<file path="src/rtl/all_gates.sv">
// Registered seven-gate evaluator with a saturating sample counter and bit-0 input-pair coverage.
// Optional macro ALL_GATES_PARITY_EN adds parity_out, the XOR-reduction of all seven results.
module all_gates #(
    parameter int WIDTH = 1,
    parameter int CNT_W = 16
) (
    input  logic             clk,
    input  logic             rst_n,
    input  logic [WIDTH-1:0] a,
    input  logic [WIDTH-1:0] b,
    input  logic             in_valid,
    input  logic             clr,
    output logic [WIDTH-1:0] and_out,
    output logic [WIDTH-1:0] or_out,
    output logic [WIDTH-1:0] not_out,
    output logic [WIDTH-1:0] nand_out,
    output logic [WIDTH-1:0] nor_out,
    output logic [WIDTH-1:0] xor_out,
    output logic [WIDTH-1:0] xnor_out,
    output logic             out_valid,
    output logic [CNT_W-1:0] sample_cnt,
    output logic [3:0]       combo_seen
`ifdef ALL_GATES_PARITY_EN
    ,
    output logic             parity_out
`endif
);

    // Even-parity helper over the concatenated gate results.
    function automatic logic parity_fn(input logic [7*WIDTH-1:0] vec);
        return ^vec;
    endfunction

    logic [WIDTH-1:0] and_r, or_r, not_r, nand_r, nor_r, xor_r, xnor_r;
    logic             valid_r;
    logic [CNT_W-1:0] cnt_r;
    logic [3:0]       combo_r;
    logic [CNT_W-1:0] cnt_next_s;
    logic [3:0]       combo_next_s;

    // Next-state for counter and coverage; clr takes priority over a sample.
    always_comb begin
        cnt_next_s   = cnt_r;
        combo_next_s = combo_r;
        if (clr) begin
            cnt_next_s   = {CNT_W{1'b0}};
            combo_next_s = 4'b0000;
        end else if (in_valid) begin
            if (cnt_r != {CNT_W{1'b1}}) begin
                cnt_next_s = cnt_r + {{(CNT_W-1){1'b0}}, 1'b1};
            end else begin
                cnt_next_s = cnt_r;
            end
            combo_next_s = combo_r | (4'b0001 << {a[0], b[0]});
        end else begin
            cnt_next_s   = cnt_r;
            combo_next_s = combo_r;
        end
    end

    // Gate result registers; they hold whenever no sample is accepted.
    always_ff @(posedge clk or negedge rst_n) begin
        if (!rst_n) begin
            and_r  <= {WIDTH{1'b0}};
            or_r   <= {WIDTH{1'b0}};
            not_r  <= {WIDTH{1'b0}};
            nand_r <= {WIDTH{1'b0}};
            nor_r  <= {WIDTH{1'b0}};
            xor_r  <= {WIDTH{1'b0}};
            xnor_r <= {WIDTH{1'b0}};
        end else if (in_valid) begin
            and_r  <= a & b;
            or_r   <= a | b;
            not_r  <= ~a;
            nand_r <= ~(a & b);
            nor_r  <= ~(a | b);
            xor_r  <= a ^ b;
            xnor_r <= ~(a ^ b);
        end
    end

    // Valid flag, counter and coverage state.
    always_ff @(posedge clk or negedge rst_n) begin
        if (!rst_n) begin
            valid_r <= 1'b0;
            cnt_r   <= {CNT_W{1'b0}};
            combo_r <= 4'b0000;
        end else begin
            valid_r <= in_valid;
            cnt_r   <= cnt_next_s;
            combo_r <= combo_next_s;
        end
    end

`ifdef ALL_GATES_PARITY_EN
    logic parity_r;

    // Parity computed from the same operands so it lands with the gate results.
    always_ff @(posedge clk or negedge rst_n) begin
        if (!rst_n) begin
            parity_r <= 1'b0;
        end else if (in_valid) begin
            parity_r <= parity_fn({a & b, a | b, ~a, ~(a & b), ~(a | b), a ^ b, ~(a ^ b)});
        end
    end

    assign parity_out = parity_r;
`endif

    assign and_out    = and_r;
    assign or_out     = or_r;
    assign not_out    = not_r;
    assign nand_out   = nand_r;
    assign nor_out    = nor_r;
    assign xor_out    = xor_r;
    assign xnor_out   = xnor_r;
    assign out_valid  = valid_r;
    assign sample_cnt = cnt_r;
    assign combo_seen = combo_r;

endmodule

</file>
<file path="config.mk">
export PLATFORM = ihp-sg13g2
export DESIGN_NAME = all_gates
export DESIGN_NICKNAME = d
export VERILOG_FILES = /design/src/rtl/all_gates.sv
export SDC_FILE = /design/constraint.sdc
export NUM_CORES = 1
export LEC_CHECK = 0
export ABC_CLOCK_PERIOD_IN_PS = 1200
export BUFFER_PORTS_ARGS = -buffer_cell sg13g2_buf_2
export CAP_MARGIN = 15
export CORE_MARGIN = 25
export CORE_UTILIZATION = 35
export CTS_BUF_LIST = sg13g2_buf_8
export DETAILED_ROUTE_END_ITERATION = 16
export GPL_TIMING_DRIVEN = 0
export PLACE_DENSITY_LB_ADDON = 0.12
export SLEW_MARGIN = 40
export SYNTH_ARGS = -nofsm -noshare
export SYNTH_HDL_FRONTEND = slang
export SYNTH_SLANG_ARGS = --single-unit
</file>
<file path="constraint.sdc">
create_clock -name clk -period 1.2 [get_ports clk]
set_input_delay 0.06 -clock clk [delete_from_list [all_inputs] [get_ports clk]]
set_output_delay 0.06 -clock clk [all_outputs]
set_load 0.01 [all_outputs]
</file>
==> key figures, run 1 <==
Status
  – Outcome: finished clean

Pwr
  – IR drop worst, VDD: 2840 uV
  – Pleak: 233 nW
  – Tot Pwr: 1.93 mW
  – PwrDens: 653 nW/um^2

STA
  – Final Hold Violating Endpoints: 0
  – Max Fclk: 880 MHz
  – Final setup vio count: 0
  – Minimum clock period: 1.14 ns
  – Hold slack: 0.0498 ns
  – Relative slew slack: 90.4%
  – Number of max-fanout violations in the final report: 0
  – Max-slew violation count: 0
  – Unrepaired setup endpoints after global routing: true
  – Skew final: 0.00228 ns
  – Final Cycle Share: 94.7%
  – Worst slew pin tran: 0.241 ns
  – Final critical-path setup slack: 0.0634 ns

Layout
  – Nets: 194
  – Post-route cell area: 2960 um^2
  – Share of cells above drive strength 1: 29.6%
  – Layout Cells excl Fill: 186
  – Antenna cells: 0
  – Synth-to-Final Area Change: 23.5%

Die
  – Starting Density: 36.8%
  – Die X: 133 um
  – Num tapcells: 0
  – Chip height: 133 um
  – Ports: 34
  – Rows: 21
  – Die area: 17600 um^2
  – Core box area: 6520 um^2

Setup path
  – Worst Path Required: 1.23 ns
  – Worst r2r path cells: 5
  – Worst-path cell chain: and4_1 > buf_2 > nand2_2 > nor3_1 > mux2_1
  – CP max-delay cell: dfrbpq_1
  – CP top delay family: simple AND/OR/NAND/NOR gates
  – Worst-path fanout max: 8
  – Worst R2R Setup Slack: 0.06 ns
  – R2r startpoint: sample_cnt[0]$_DFFE_PN0P_
  – Worst setup SP type: flip-flop
  – Worst Setup Path Type: reg2reg
  – CP endpoint kind: flip-flop
  – Crit path largest cell delay: 0.24 ns
  – Critical path buffers and inverters: 1
  – Crit path DAT: 1.16 ns
  – Worst r2r dst: sample_cnt[10]$_DFFE_PN0P_

Synth
  – Gate Count Post-Synth: 134
  – #FFs+latches synth: 28
  – Mean Syn Cell Area: 17.9 um^2
  – Sequential-to-total area share from yosys stat: 57.2%
  – Syn nets: 140
  – Largest cells by area after synthesis: dfrbpq_1, a21oi_1, o21ai_1
  – Synthesized area: 2400 um^2
  – Prevailing post-synth register cell: dfrbpq_1
  – Yosys top cell by area: dfrbpq_1
  – Top cell type's share of synthesized area: 57.2%
  – YS warnings: 1
  – Netlist cell types: 28

Detailed routing
  – Metal4 WL: 13 um
  – First-pass DRT Iterations: 4
  – Uppermost layer routed: Metal4
  – Final wirelength: 5.03 mm
  – Wirelength per Cell: 27.0 um
  – # DRC: 0
  – Metal2 wire length: 2.61 mm
  – Vias after detailed routing: 1120
  – Routed Antenna Nets: 0
  – Starting DRT DRC Count: 50
  – Avg Vias per Cell: 6.02
  – Metal3 wire length: 2.40 mm

Flow run
  – Max cap viols: 0

Clock tree
  – CTS tree: done
  – Total CTS buffers: 5
  – CTS Root Buffer Type: buf_8
  – CTS sink cnt: 28
  – Clk buf depth: 2
  – Clk Latency, worst-skew pair: 0.15 ns
  – Hold_buf cts: 0
  – Clock Pin Slew Worst Setup and Hold Paths: 0.03 ns
  – H-tree levels: 2

Placed design
  – Final Wtd Congestion: 0.496
  – DP Worst Slack: -0.163 ns
  – Placed cells: 175
  – Dpl hpwl: 3.79 mm
  – PortBufs: 32
  – Placed Instance Area: 2750 um^2

Global route
  – Grt ovf: 0
  – Largest net degree at the start of global routing: 9
  – First-pass GRT wire length: 7.49 mm
  – Vias in the first global route: 1132
  – Initial antenna violation count: 0
  – Gr usage total: 3.91%

Hold path
  – Hold depth: 1
  – Min-Delay Endpoint: out_valid$_DFF_PN0_
  – Worst Hold Launch: in_valid
  – Min-Delay Path Class: in2reg
==> power by group <==
group	switching, mW	internal [mW]
Sequential	0.0134	1.29
Combinational	0.0587	0.0394
Clock	0.220	0.308
==> routing by layer <==
layer   track usage (%)  vias up
Metal5                0        -
Metal3             6.93        6
Metal4                0        0
Metal1                -      601
Metal2             8.90      513
==> final cells by class <==
| type | instances | area [um^2] |
|---|---|---|
| repair buffers | 47 | 408 |
| flip-flops and latches | 28 | 1380 |
| multi-input cells | 87 | 929 |
| inverters | 14 | 76.2 |
| fillers | 413 | 3550 |
| plain buffers | 5 | 54.4 |
| clock buffers | 5 | 118 |
==> registers in the layout, indices dropped and copies added, names as in the netlist <==
signal,flops
combo_seen,4
or_out,1
and_out,1
out_valid,1
nand_out,1
xor_out,1
not_out,1
nor_out,1
xnor_out,1
sample_cnt,16
==> cells in the final DEF (no fill, tap or decap), types with 2 or more instances in the layout <==
cell      count
dfrbpq_2      3
buf_2        34
and3_1        2
mux2_1        3
nor2_1        7
inv_1        14
nor2b_1       3
a21oi_1      15
or4_2         2
nor3_2        2
o21ai_1      14
nand2_2       2
nor3_1        4
nand4_1       4
nand2_1       5
buf_1        16
and4_1        4
dfrbpq_1     25
buf_8         6
nand3_1       5
nor4_2        3
nand2b_1      3
and2_1        4
==> kinds of logic (layout without fill, tap and decap cells) <==
logic type / Yosys count / count (layout) / synth area share, %
buffers and inverters: 19 / 71 / 5.45
AO/OA/AOI/OAI: 30 / 30 / 11.6
XOR/XNOR: 1 / 1 / 0.605
AND/OR/NAND/NOR: 53 / 53 / 22.9
flip-flops: 28 / 28 / 57.2
multiplexers: 3 / 3 / 2.27
==> synth_stat cells, types with 2 or more instances <==
cell	number
nor4_1	2
inv_1	14
nor2b_1	3
nor2_1	7
and2_1	4
dfrbpq_1	28
buf_1	3
o21ai_1	14
mux2_1	3
and3_1	2
nand4_1	4
nand2b_1	3
nor3_1	5
and4_1	4
a21oi_1	15
or4_2	2
nand2_1	6
nand3_1	5
==> per-stage QoR <==
step	utilization (%)	TNS, ns
5_1_grt	45.5	-0.0318
3_5_place_dp	42.3	-0.867
4_1_cts	44.4	0
2_1_floorplan	-	0
3_3_place_gp	41.3	-0.136
6_report	45.5	0
==> how the worst max path moves through the flow <==
stage,end,depth (start not counted),startpoint,slack [ns]
finish,sample_cnt[10]$_DFFE_PN0P_,5,sample_cnt[0]$_DFFE_PN0P_,0.06
global route,sample_cnt[10]$_DFFE_PN0P_,5,sample_cnt[0]$_DFFE_PN0P_,-0.02
floorplan,sample_cnt[2]$_DFFE_PN0P_,5,sample_cnt[7]$_DFFE_PN0P_,0.09
detailed placement,sample_cnt[11]$_DFFE_PN0P_,6,sample_cnt[7]$_DFFE_PN0P_,-0.16
global placement,sample_cnt[2]$_DFFE_PN0P_,5,sample_cnt[7]$_DFFE_PN0P_,-0.06
CTS,sample_cnt[3]$_DFFE_PN0P_,5,sample_cnt[9]$_DFFE_PN0P_,0.01
==> timing repair <==
action | in CTS | in global routing
pin swaps | 3 | 4
endpoints found under the setup margin | 11 | 11
setup buffers | 2 | 4
resized for setup | 4 | 6
No activity file was read; power rests on OpenSTA's default activity.
==> run 2, diff against run 1 <==
RECOVER_POWER = 50   (was default)
==> key figures, run 2 (same netlist as run 1, synthesis figures left out) <==
Detailed routing
  – Vias after detailed routing: 1128 (+0.71%)
  – Routed Antenna Nets: 0 (unchanged)
  – Avg Vias per Cell: 6.06 (+0.71%)
  – Wirelength per Cell: 26.8 um (-0.97%)
  – Metal4 WL: 62 um (+380%)
  – # DRC: 0 (unchanged)
  – Metal3 wire length: 2.40 mm (-0.33%)
  – First-pass DRT Iterations: 4 (unchanged)
  – Starting DRT DRC Count: 38 (-24%)
  – Metal2 wire length: 2.52 mm (-3.5%)
  – Final wirelength: 4.98 mm (-0.97%)

Placed design
  – PortBufs: 32 (unchanged)
  – Final Wtd Congestion: 0.496 (unchanged)
  – Dpl hpwl: 3.79 mm (unchanged)
  – Placed Instance Area: 2750 um^2 (unchanged)

Clock tree
  – H-tree levels: 2 (unchanged)
  – Hold_buf cts: 0 (unchanged)
  – Clk Latency, worst-skew pair: 0.15 ns (about the same)
  – CTS tree: done
  – Clk buf depth: 2 (unchanged)
  – CTS sink cnt: 28 (unchanged)
  – Total CTS buffers: 5 (unchanged)
  – CTS Root Buffer Type: buf_8
  – Clock Pin Slew Worst Setup and Hold Paths: 0.03 ns (about the same)

Die
  – Core box area: 6520 um^2 (unchanged)
  – Ports: 34 (unchanged)
  – Chip height: 133 um (unchanged)
  – Num tapcells: 0 (unchanged)
  – Die area: 17600 um^2 (unchanged)
  – Die X: 133 um (unchanged)
  – Rows: 21 (unchanged)
  – Starting Density: 36.8% (unchanged)

STA
  – Minimum clock period: 1.14 ns (+0.00311 ns)
  – Unrepaired setup endpoints after global routing: true
  – Worst slew pin tran: 0.242 ns (+0.00173 ns)
  – Final setup vio count: 0 (unchanged)
  – Relative slew slack: 90.3% (about the same)
  – Skew final: 0.00250 ns (+0.000215 ns)
  – Final Cycle Share: 95.0% (+0.26 points)
  – Max-slew violation count: 0 (unchanged)
  – Post-route setup TNS: 0 ns (unchanged)
  – Final Hold Violating Endpoints: 0 (unchanged)
  – Number of max-fanout violations in the final report: 0 (unchanged)
  – Max Fclk: 877 MHz (-0.27%)

Layout
  – Fillers: 416 (+0.73%)
  – Register Area: 1380 um^2 (unchanged)
  – Synth-to-Final Area Change: 21.9%
  – Commonest non-fill, non-tap cell in the layout: buf_1
  – Share of cells above drive strength 1: 17.7% (-12 points)
  – Most frequent cells in the layout: buf_1, dfrbpq_1, a21oi_1, o21ai_1, inv_1
  – Max FFs per register: 16 (unchanged)
  – Area of the multi-input gates: 929 um^2 (unchanged)
  – Antenna cells: 0 (unchanged)
  – Post-route cell area: 2920 um^2 (-1.3%)
  – Nets: 194 (unchanged)

Setup path
  – Worst Setup Path Type: reg2reg
  – Worst setup SP type: flip-flop
  – Worst Path Required: 1.23 ns (about the same)
  – CP endpoint kind: flip-flop
  – Worst-path fanout max: 8 (unchanged)
  – Crit path DAT: 1.17 ns (about the same)

Global route
  – Initial antenna violation count: 0 (unchanged)
  – Largest net degree at the start of global routing: 9 (unchanged)
  – Gr usage total: 3.91% (unchanged)
  – First-pass GRT wire length: 7.49 mm (unchanged)
  – Vias in the first global route: 1132 (unchanged)
  – Grt ovf: 0 (unchanged)

Hold path
  – Min-Delay Path Class: in2reg

Flow run
  – Max cap viols: 0 (unchanged)

Pwr
  – Pleak: 234 nW (+0.42%)
  – PwrDens: 659 nW/um^2 (+0.94%)
  – IR drop worst, VDD: 2840 uV (-0.13%)

Status
  – Outcome: finished clean
-- run 2: cell type report --
type / instances / area share, %
inverter: 14 / 2.61
multi-input combinational: 87 / 31.8
buffer: 5 / 1.86
clock buffer: 5 / 4.03
sequential: 28 / 47.1
timing repair buffer: 47 / 12.6
-- run 2: what timing repair did --
action | 4_1_cts | 5_1_grt
gates resized for setup | 4 | 6
pin swaps | 3 | 4
endpoints found under the hold margin | 0 | 0
setup buffers | 2 | 4
endpoints found under the setup margin | 11 | 11
-- run 2: worst paths after layout --
check                                          start  slack (ns)  cells past startpoint                          to
max in group asynchronous                      rst_n        0.41                      4   combo_seen[3]$_DFFE_PN0P_
hold reg to reg            combo_seen[0]$_DFFE_PN0P_        0.28                      2   combo_seen[0]$_DFFE_PN0P_
setup reg to reg           sample_cnt[0]$_DFFE_PN0P_        0.06                      5  sample_cnt[10]$_DFFE_PN0P_
min in group asynchronous                      rst_n        0.24                      2         xor_out$_DFFE_PN0P_
hold / removal                              in_valid        0.09                      1         out_valid$_DFF_PN0_
setup / recovery           sample_cnt[0]$_DFFE_PN0P_        0.06                      5  sample_cnt[10]$_DFFE_PN0P_
-- run 2: critical path, cell delays in order (launching register included) --
cell and delay (ns):
dfrbpq_1 0.24, and4_1 0.17, buf_2 0.13, nand2_2 0.14, nor3_1 0.15, mux2_1 0.19
-- run 2: per-layer routing --
metal / global-route usage (%) / up-vias / share of wire, %
Metal1: - / 602 / -
Metal2: 8.90 / 511 / 51
Metal3: 6.93 / 15 / 48
Metal4: 0 / 0 / 1.2
Metal5: 0 / - / 0
-- run 2: through the flow --
stage | power [mW] | util (%) | setup slack, ns | instances | hold slack, ns
2_1_floorplan | 1.36 | - | 0.0897 | 134 | 0.0922
3_3_place_gp | 1.41 | 41.3 | -0.0617 | 166 | 0.198
3_5_place_dp | 1.42 | 42.3 | -0.163 | 175 | 0.203
4_1_cts | 1.95 | 44.4 | 0.0150 | 182 | 0.0461
5_1_grt | 1.99 | 44.9 | -0.0195 | 186 | 0.0912
6_report | 1.93 | 44.9 | 0.0603 | 186 | 0.0865
-- run 2: power by group --
group          internal (mW)  switching, mW  total [mW]
logic                 0.0332         0.0581      0.0913
registers               1.29         0.0130        1.31
clock network          0.308          0.219       0.527
total                   1.64          0.290        1.93
==> run 3, diff against run 2 <==
ABC_AREA = 1   (was default)
CORE_MARGIN = 20   (was 25)
==> key figures, run 3 <==
Layout
  – Synth-to-Final Area Change: 38.3%
  – Max FFs per register: 16 (unchanged)
  – Nets: 263 (+36%)
  – Most frequent cells in the layout: buf_1, inv_1, nor2_1, dfrbpq_1, nand2_2
  – Layout Cells excl Fill: 258 (+39%)
  – Share of cells above drive strength 1: 21.7% (+4.0 points)
  – Commonest non-fill, non-tap cell in the layout: buf_1
  – Post-route cell area: 3470 um^2 (+19%)
  – Core Util, Final: 51.7% (+6.9 points)
  – Antenna cells: 0 (unchanged)

Clock tree
  – Clk buf depth: 2 (unchanged)
  – Clk Latency, worst-skew pair: 0.15 ns (about the same)
  – Total CTS buffers: 5 (unchanged)
  – Clock Pin Slew Worst Setup and Hold Paths: 0.03 ns (about the same)
  – CTS tree: done
  – CTS Root Buffer Type: buf_8
  – H-tree levels: 2 (unchanged)
  – CTS sink cnt: 28 (unchanged)

Placed design
  – Placed cells: 213 (+22%)
  – PortBufs: 33 (+3.1%)
  – Dpl hpwl: 3.84 mm (+1.4%)
  – Final Wtd Congestion: 0.491 (-0.89%)
  – Placed Instance Area: 2890 um^2 (+4.8%)

Synth
  – Top cell type's share of synthesized area: 54.7% (-2.5 points)
  – Most frequent cells after synthesis: nand2_1, dfrbpq_1, nor2_1, inv_1
  – Gate Count Post-Synth: 170 (+27%)
  – Sequential-to-total area share from yosys stat: 54.7% (-2.5 points)
  – #FFs+latches synth: 28 (unchanged)
  – YS warnings: 1 (unchanged)
  – Synthesized area: 2510 um^2 (+4.6%)
  – Syn nets: 176 (+26%)
  – Netlist cell types: 16 (-43%)
  – Top-count cell post-synth: nand2_1
  – Largest cells by area after synthesis: dfrbpq_1, nand2_1, nor2_1
  – Prevailing post-synth register cell: dfrbpq_1
  – Mean Syn Cell Area: 14.8 um^2 (-18%)
  – Yosys top cell by area: dfrbpq_1

Pwr
  – Internal: 1.69 mW (+3.1%)
  – Sequential share of power: 64.9% (-3.0 points)
  – Pleak: 219 nW (-6.4%)
  – Clock power share: 26.9% (-0.5 points)
  – Switching part of the total: 16.4% (+1.4 points)
  – Net switching power: 0.331 mW (+14%)
  – IR drop worst, VDD: 3220 uV (+13%)
  – PwrDens: 581 nW/um^2 (-12%)
  – Tot Pwr: 2.02 mW (+4.7%)
  – Comb pwr share: 8.2% (+3.5 points)

Detailed routing
  – Routed Antenna Nets: 0 (unchanged)
  – First-pass DRT Iterations: 4 (unchanged)
  – Starting DRT DRC Count: 102 (+170%)
  – Vias after detailed routing: 1392 (+23%)
  – # DRC: 0 (unchanged)
  – Final wirelength: 5.75 mm (+15%)
  – Metal4 WL: 250 um (+300%)
  – Metal3 wire length: 2.46 mm (+2.9%)
  – Metal2 wire length: 3.03 mm (+20%)
  – Wirelength per Cell: 22.3 um (-17%)
  – Avg Vias per Cell: 5.40 (-11%)

Global route
  – Grt ovf: 0 (unchanged)
  – Gr usage total: 5.20% (+1.3 points)
  – Initial antenna violation count: 0 (unchanged)
  – Vias in the first global route: 1391 (+23%)
  – First-pass GRT wire length: 9.01 mm (+20%)
  – Largest net degree at the start of global routing: 9 (unchanged)

Setup path
  – Worst R2R Setup Slack: -0.42 ns (-0.48 ns)
  – Worst-path fanout max: 8 (unchanged)
  – Worst Path Required: 1.23 ns (about the same)
  – CP endpoint kind: flip-flop
  – Worst Setup Path Type: reg2reg
  – Crit path DAT: 1.65 ns (+0.48 ns)
  – Worst setup SP type: flip-flop

Die
  – Rows: 21 (unchanged)
  – Ports: 34 (unchanged)
  – Chip height: 125 um (-6.1%)
  – Die area: 15500 um^2 (-12%)
  – Num tapcells: 0 (unchanged)
  – Starting Density: 37.4% (+0.60 points)
  – Die X: 125 um (-6.1%)
  – Core box area: 6710 um^2 (+2.9%)

STA
  – Max Fclk: 619 MHz (-30%)
  – Max-slew violation count: 0 (unchanged)
  – Unrepaired setup endpoints after global routing: true
  – Worst slew pin tran: 0.235 ns (-0.00748 ns)
  – Final critical-path setup slack: -0.417 ns (-0.477 ns)
  – Post-route setup TNS: -6.13 ns (-6.13 ns)
  – Final Cycle Share: 135% (+40 points)
  – Final setup vio count: 16 (+16)
  – Final Hold Violating Endpoints: 0 (unchanged)
  – Number of max-fanout violations in the final report: 0 (unchanged)
  – Relative slew slack: 90.6% (+0.30 points)
  – Minimum clock period: 1.62 ns (+0.477 ns)
  – Skew final: 0.00310 ns (+0.000603 ns)

Hold path
  – Min-Delay Path Class: in2reg

Flow run
  – Max cap viols: 0 (unchanged)

Status
  – Failing checks: setup timing
  – Outcome: complete, but fails checks
-- run 3: through the flow --
stage	hold slack, ns	worst slack (ns)
final	0.143	-0.417
after global placement	0.157	-0.693
after floorplan	0.0922	-0.386
after CTS	0.0000256	-0.479
after detailed placement	0.157	-0.886
after global routing	0.141	-0.550
-- run 3: path summary, 6_finish.rpt --
path / start / end / cells after the start
max in group asynchronous: rst_n / combo_seen[2]$_DFFE_PN0P_ / 4
min: b / or_out$_DFFE_PN0P_ / 3
min in group asynchronous: rst_n / sample_cnt[1]$_DFFE_PN0P_ / 2
max reg2reg: sample_cnt[0]$_DFFE_PN0P_ / sample_cnt[3]$_DFFE_PN0P_ / 13
min reg2reg: combo_seen[1]$_DFFE_PN0P_ / combo_seen[1]$_DFFE_PN0P_ / 2
max: sample_cnt[0]$_DFFE_PN0P_ / sample_cnt[3]$_DFFE_PN0P_ / 13
-- run 3: cell type report --
cell class / count / area (um^2)
plain buffers: 6 / 76.2
clock buffers: 5 / 118
clock inverters: 3 / 16.3
fillers: 403 / 3240
inverters: 23 / 127
multi-input cells: 113 / 1050
flip-flops and latches: 28 / 1380
repair buffers: 80 / 699
-- run 3: kinds of logic after synthesis --
logic type / share of synthesized area (%)
compound gates: 4.05
buf+inv: 7.09
simple gates: 34.2
flops: 54.7
-- run 3: critical path, stage by stage, from the launching register on --
cell and delay, ns:
dfrbpq_2 0.20, nand2_2 0.07, nor3_2 0.09, nand4_1 0.17
nor3_2 0.13, nand4_1 0.18, nor3_2 0.12, nand3_1 0.13
nand2_2 0.09, nand2_2 0.08, buf_8 0.10, buf_16 0.08
nand2_2 0.03, nand2_1 0.04
-- run 3: per-layer routing --
metal	part of all wire (%)	global-route usage, %
Metal5	0	0
Metal4	4.4	0.241
Metal3	43	7.92
Metal2	53	13.4
-- run 3: power by group through the flow --
stage	Sequential, mW	Combinational (mW)	Clock, mW
after floorplan	1.33	0.0476	0
after global placement	1.32	0.117	0
after detailed placement	1.32	0.126	0
after CTS	1.31	0.159	0.559
after global routing	1.31	0.184	0.592
final	1.31	0.165	0.543
-- run 3: repair_timing --
| item | in CTS | in global routing |
|---|---|---|
| pin swaps | 14 | 8 |
| hold buffers | 0 | 1 |
| resized for setup | 27 | 12 |
| setup buffers | 46 | 7 |
| hold endpoints to repair | 0 | 1 |
| endpoints found under the setup margin | 16 | 16 |
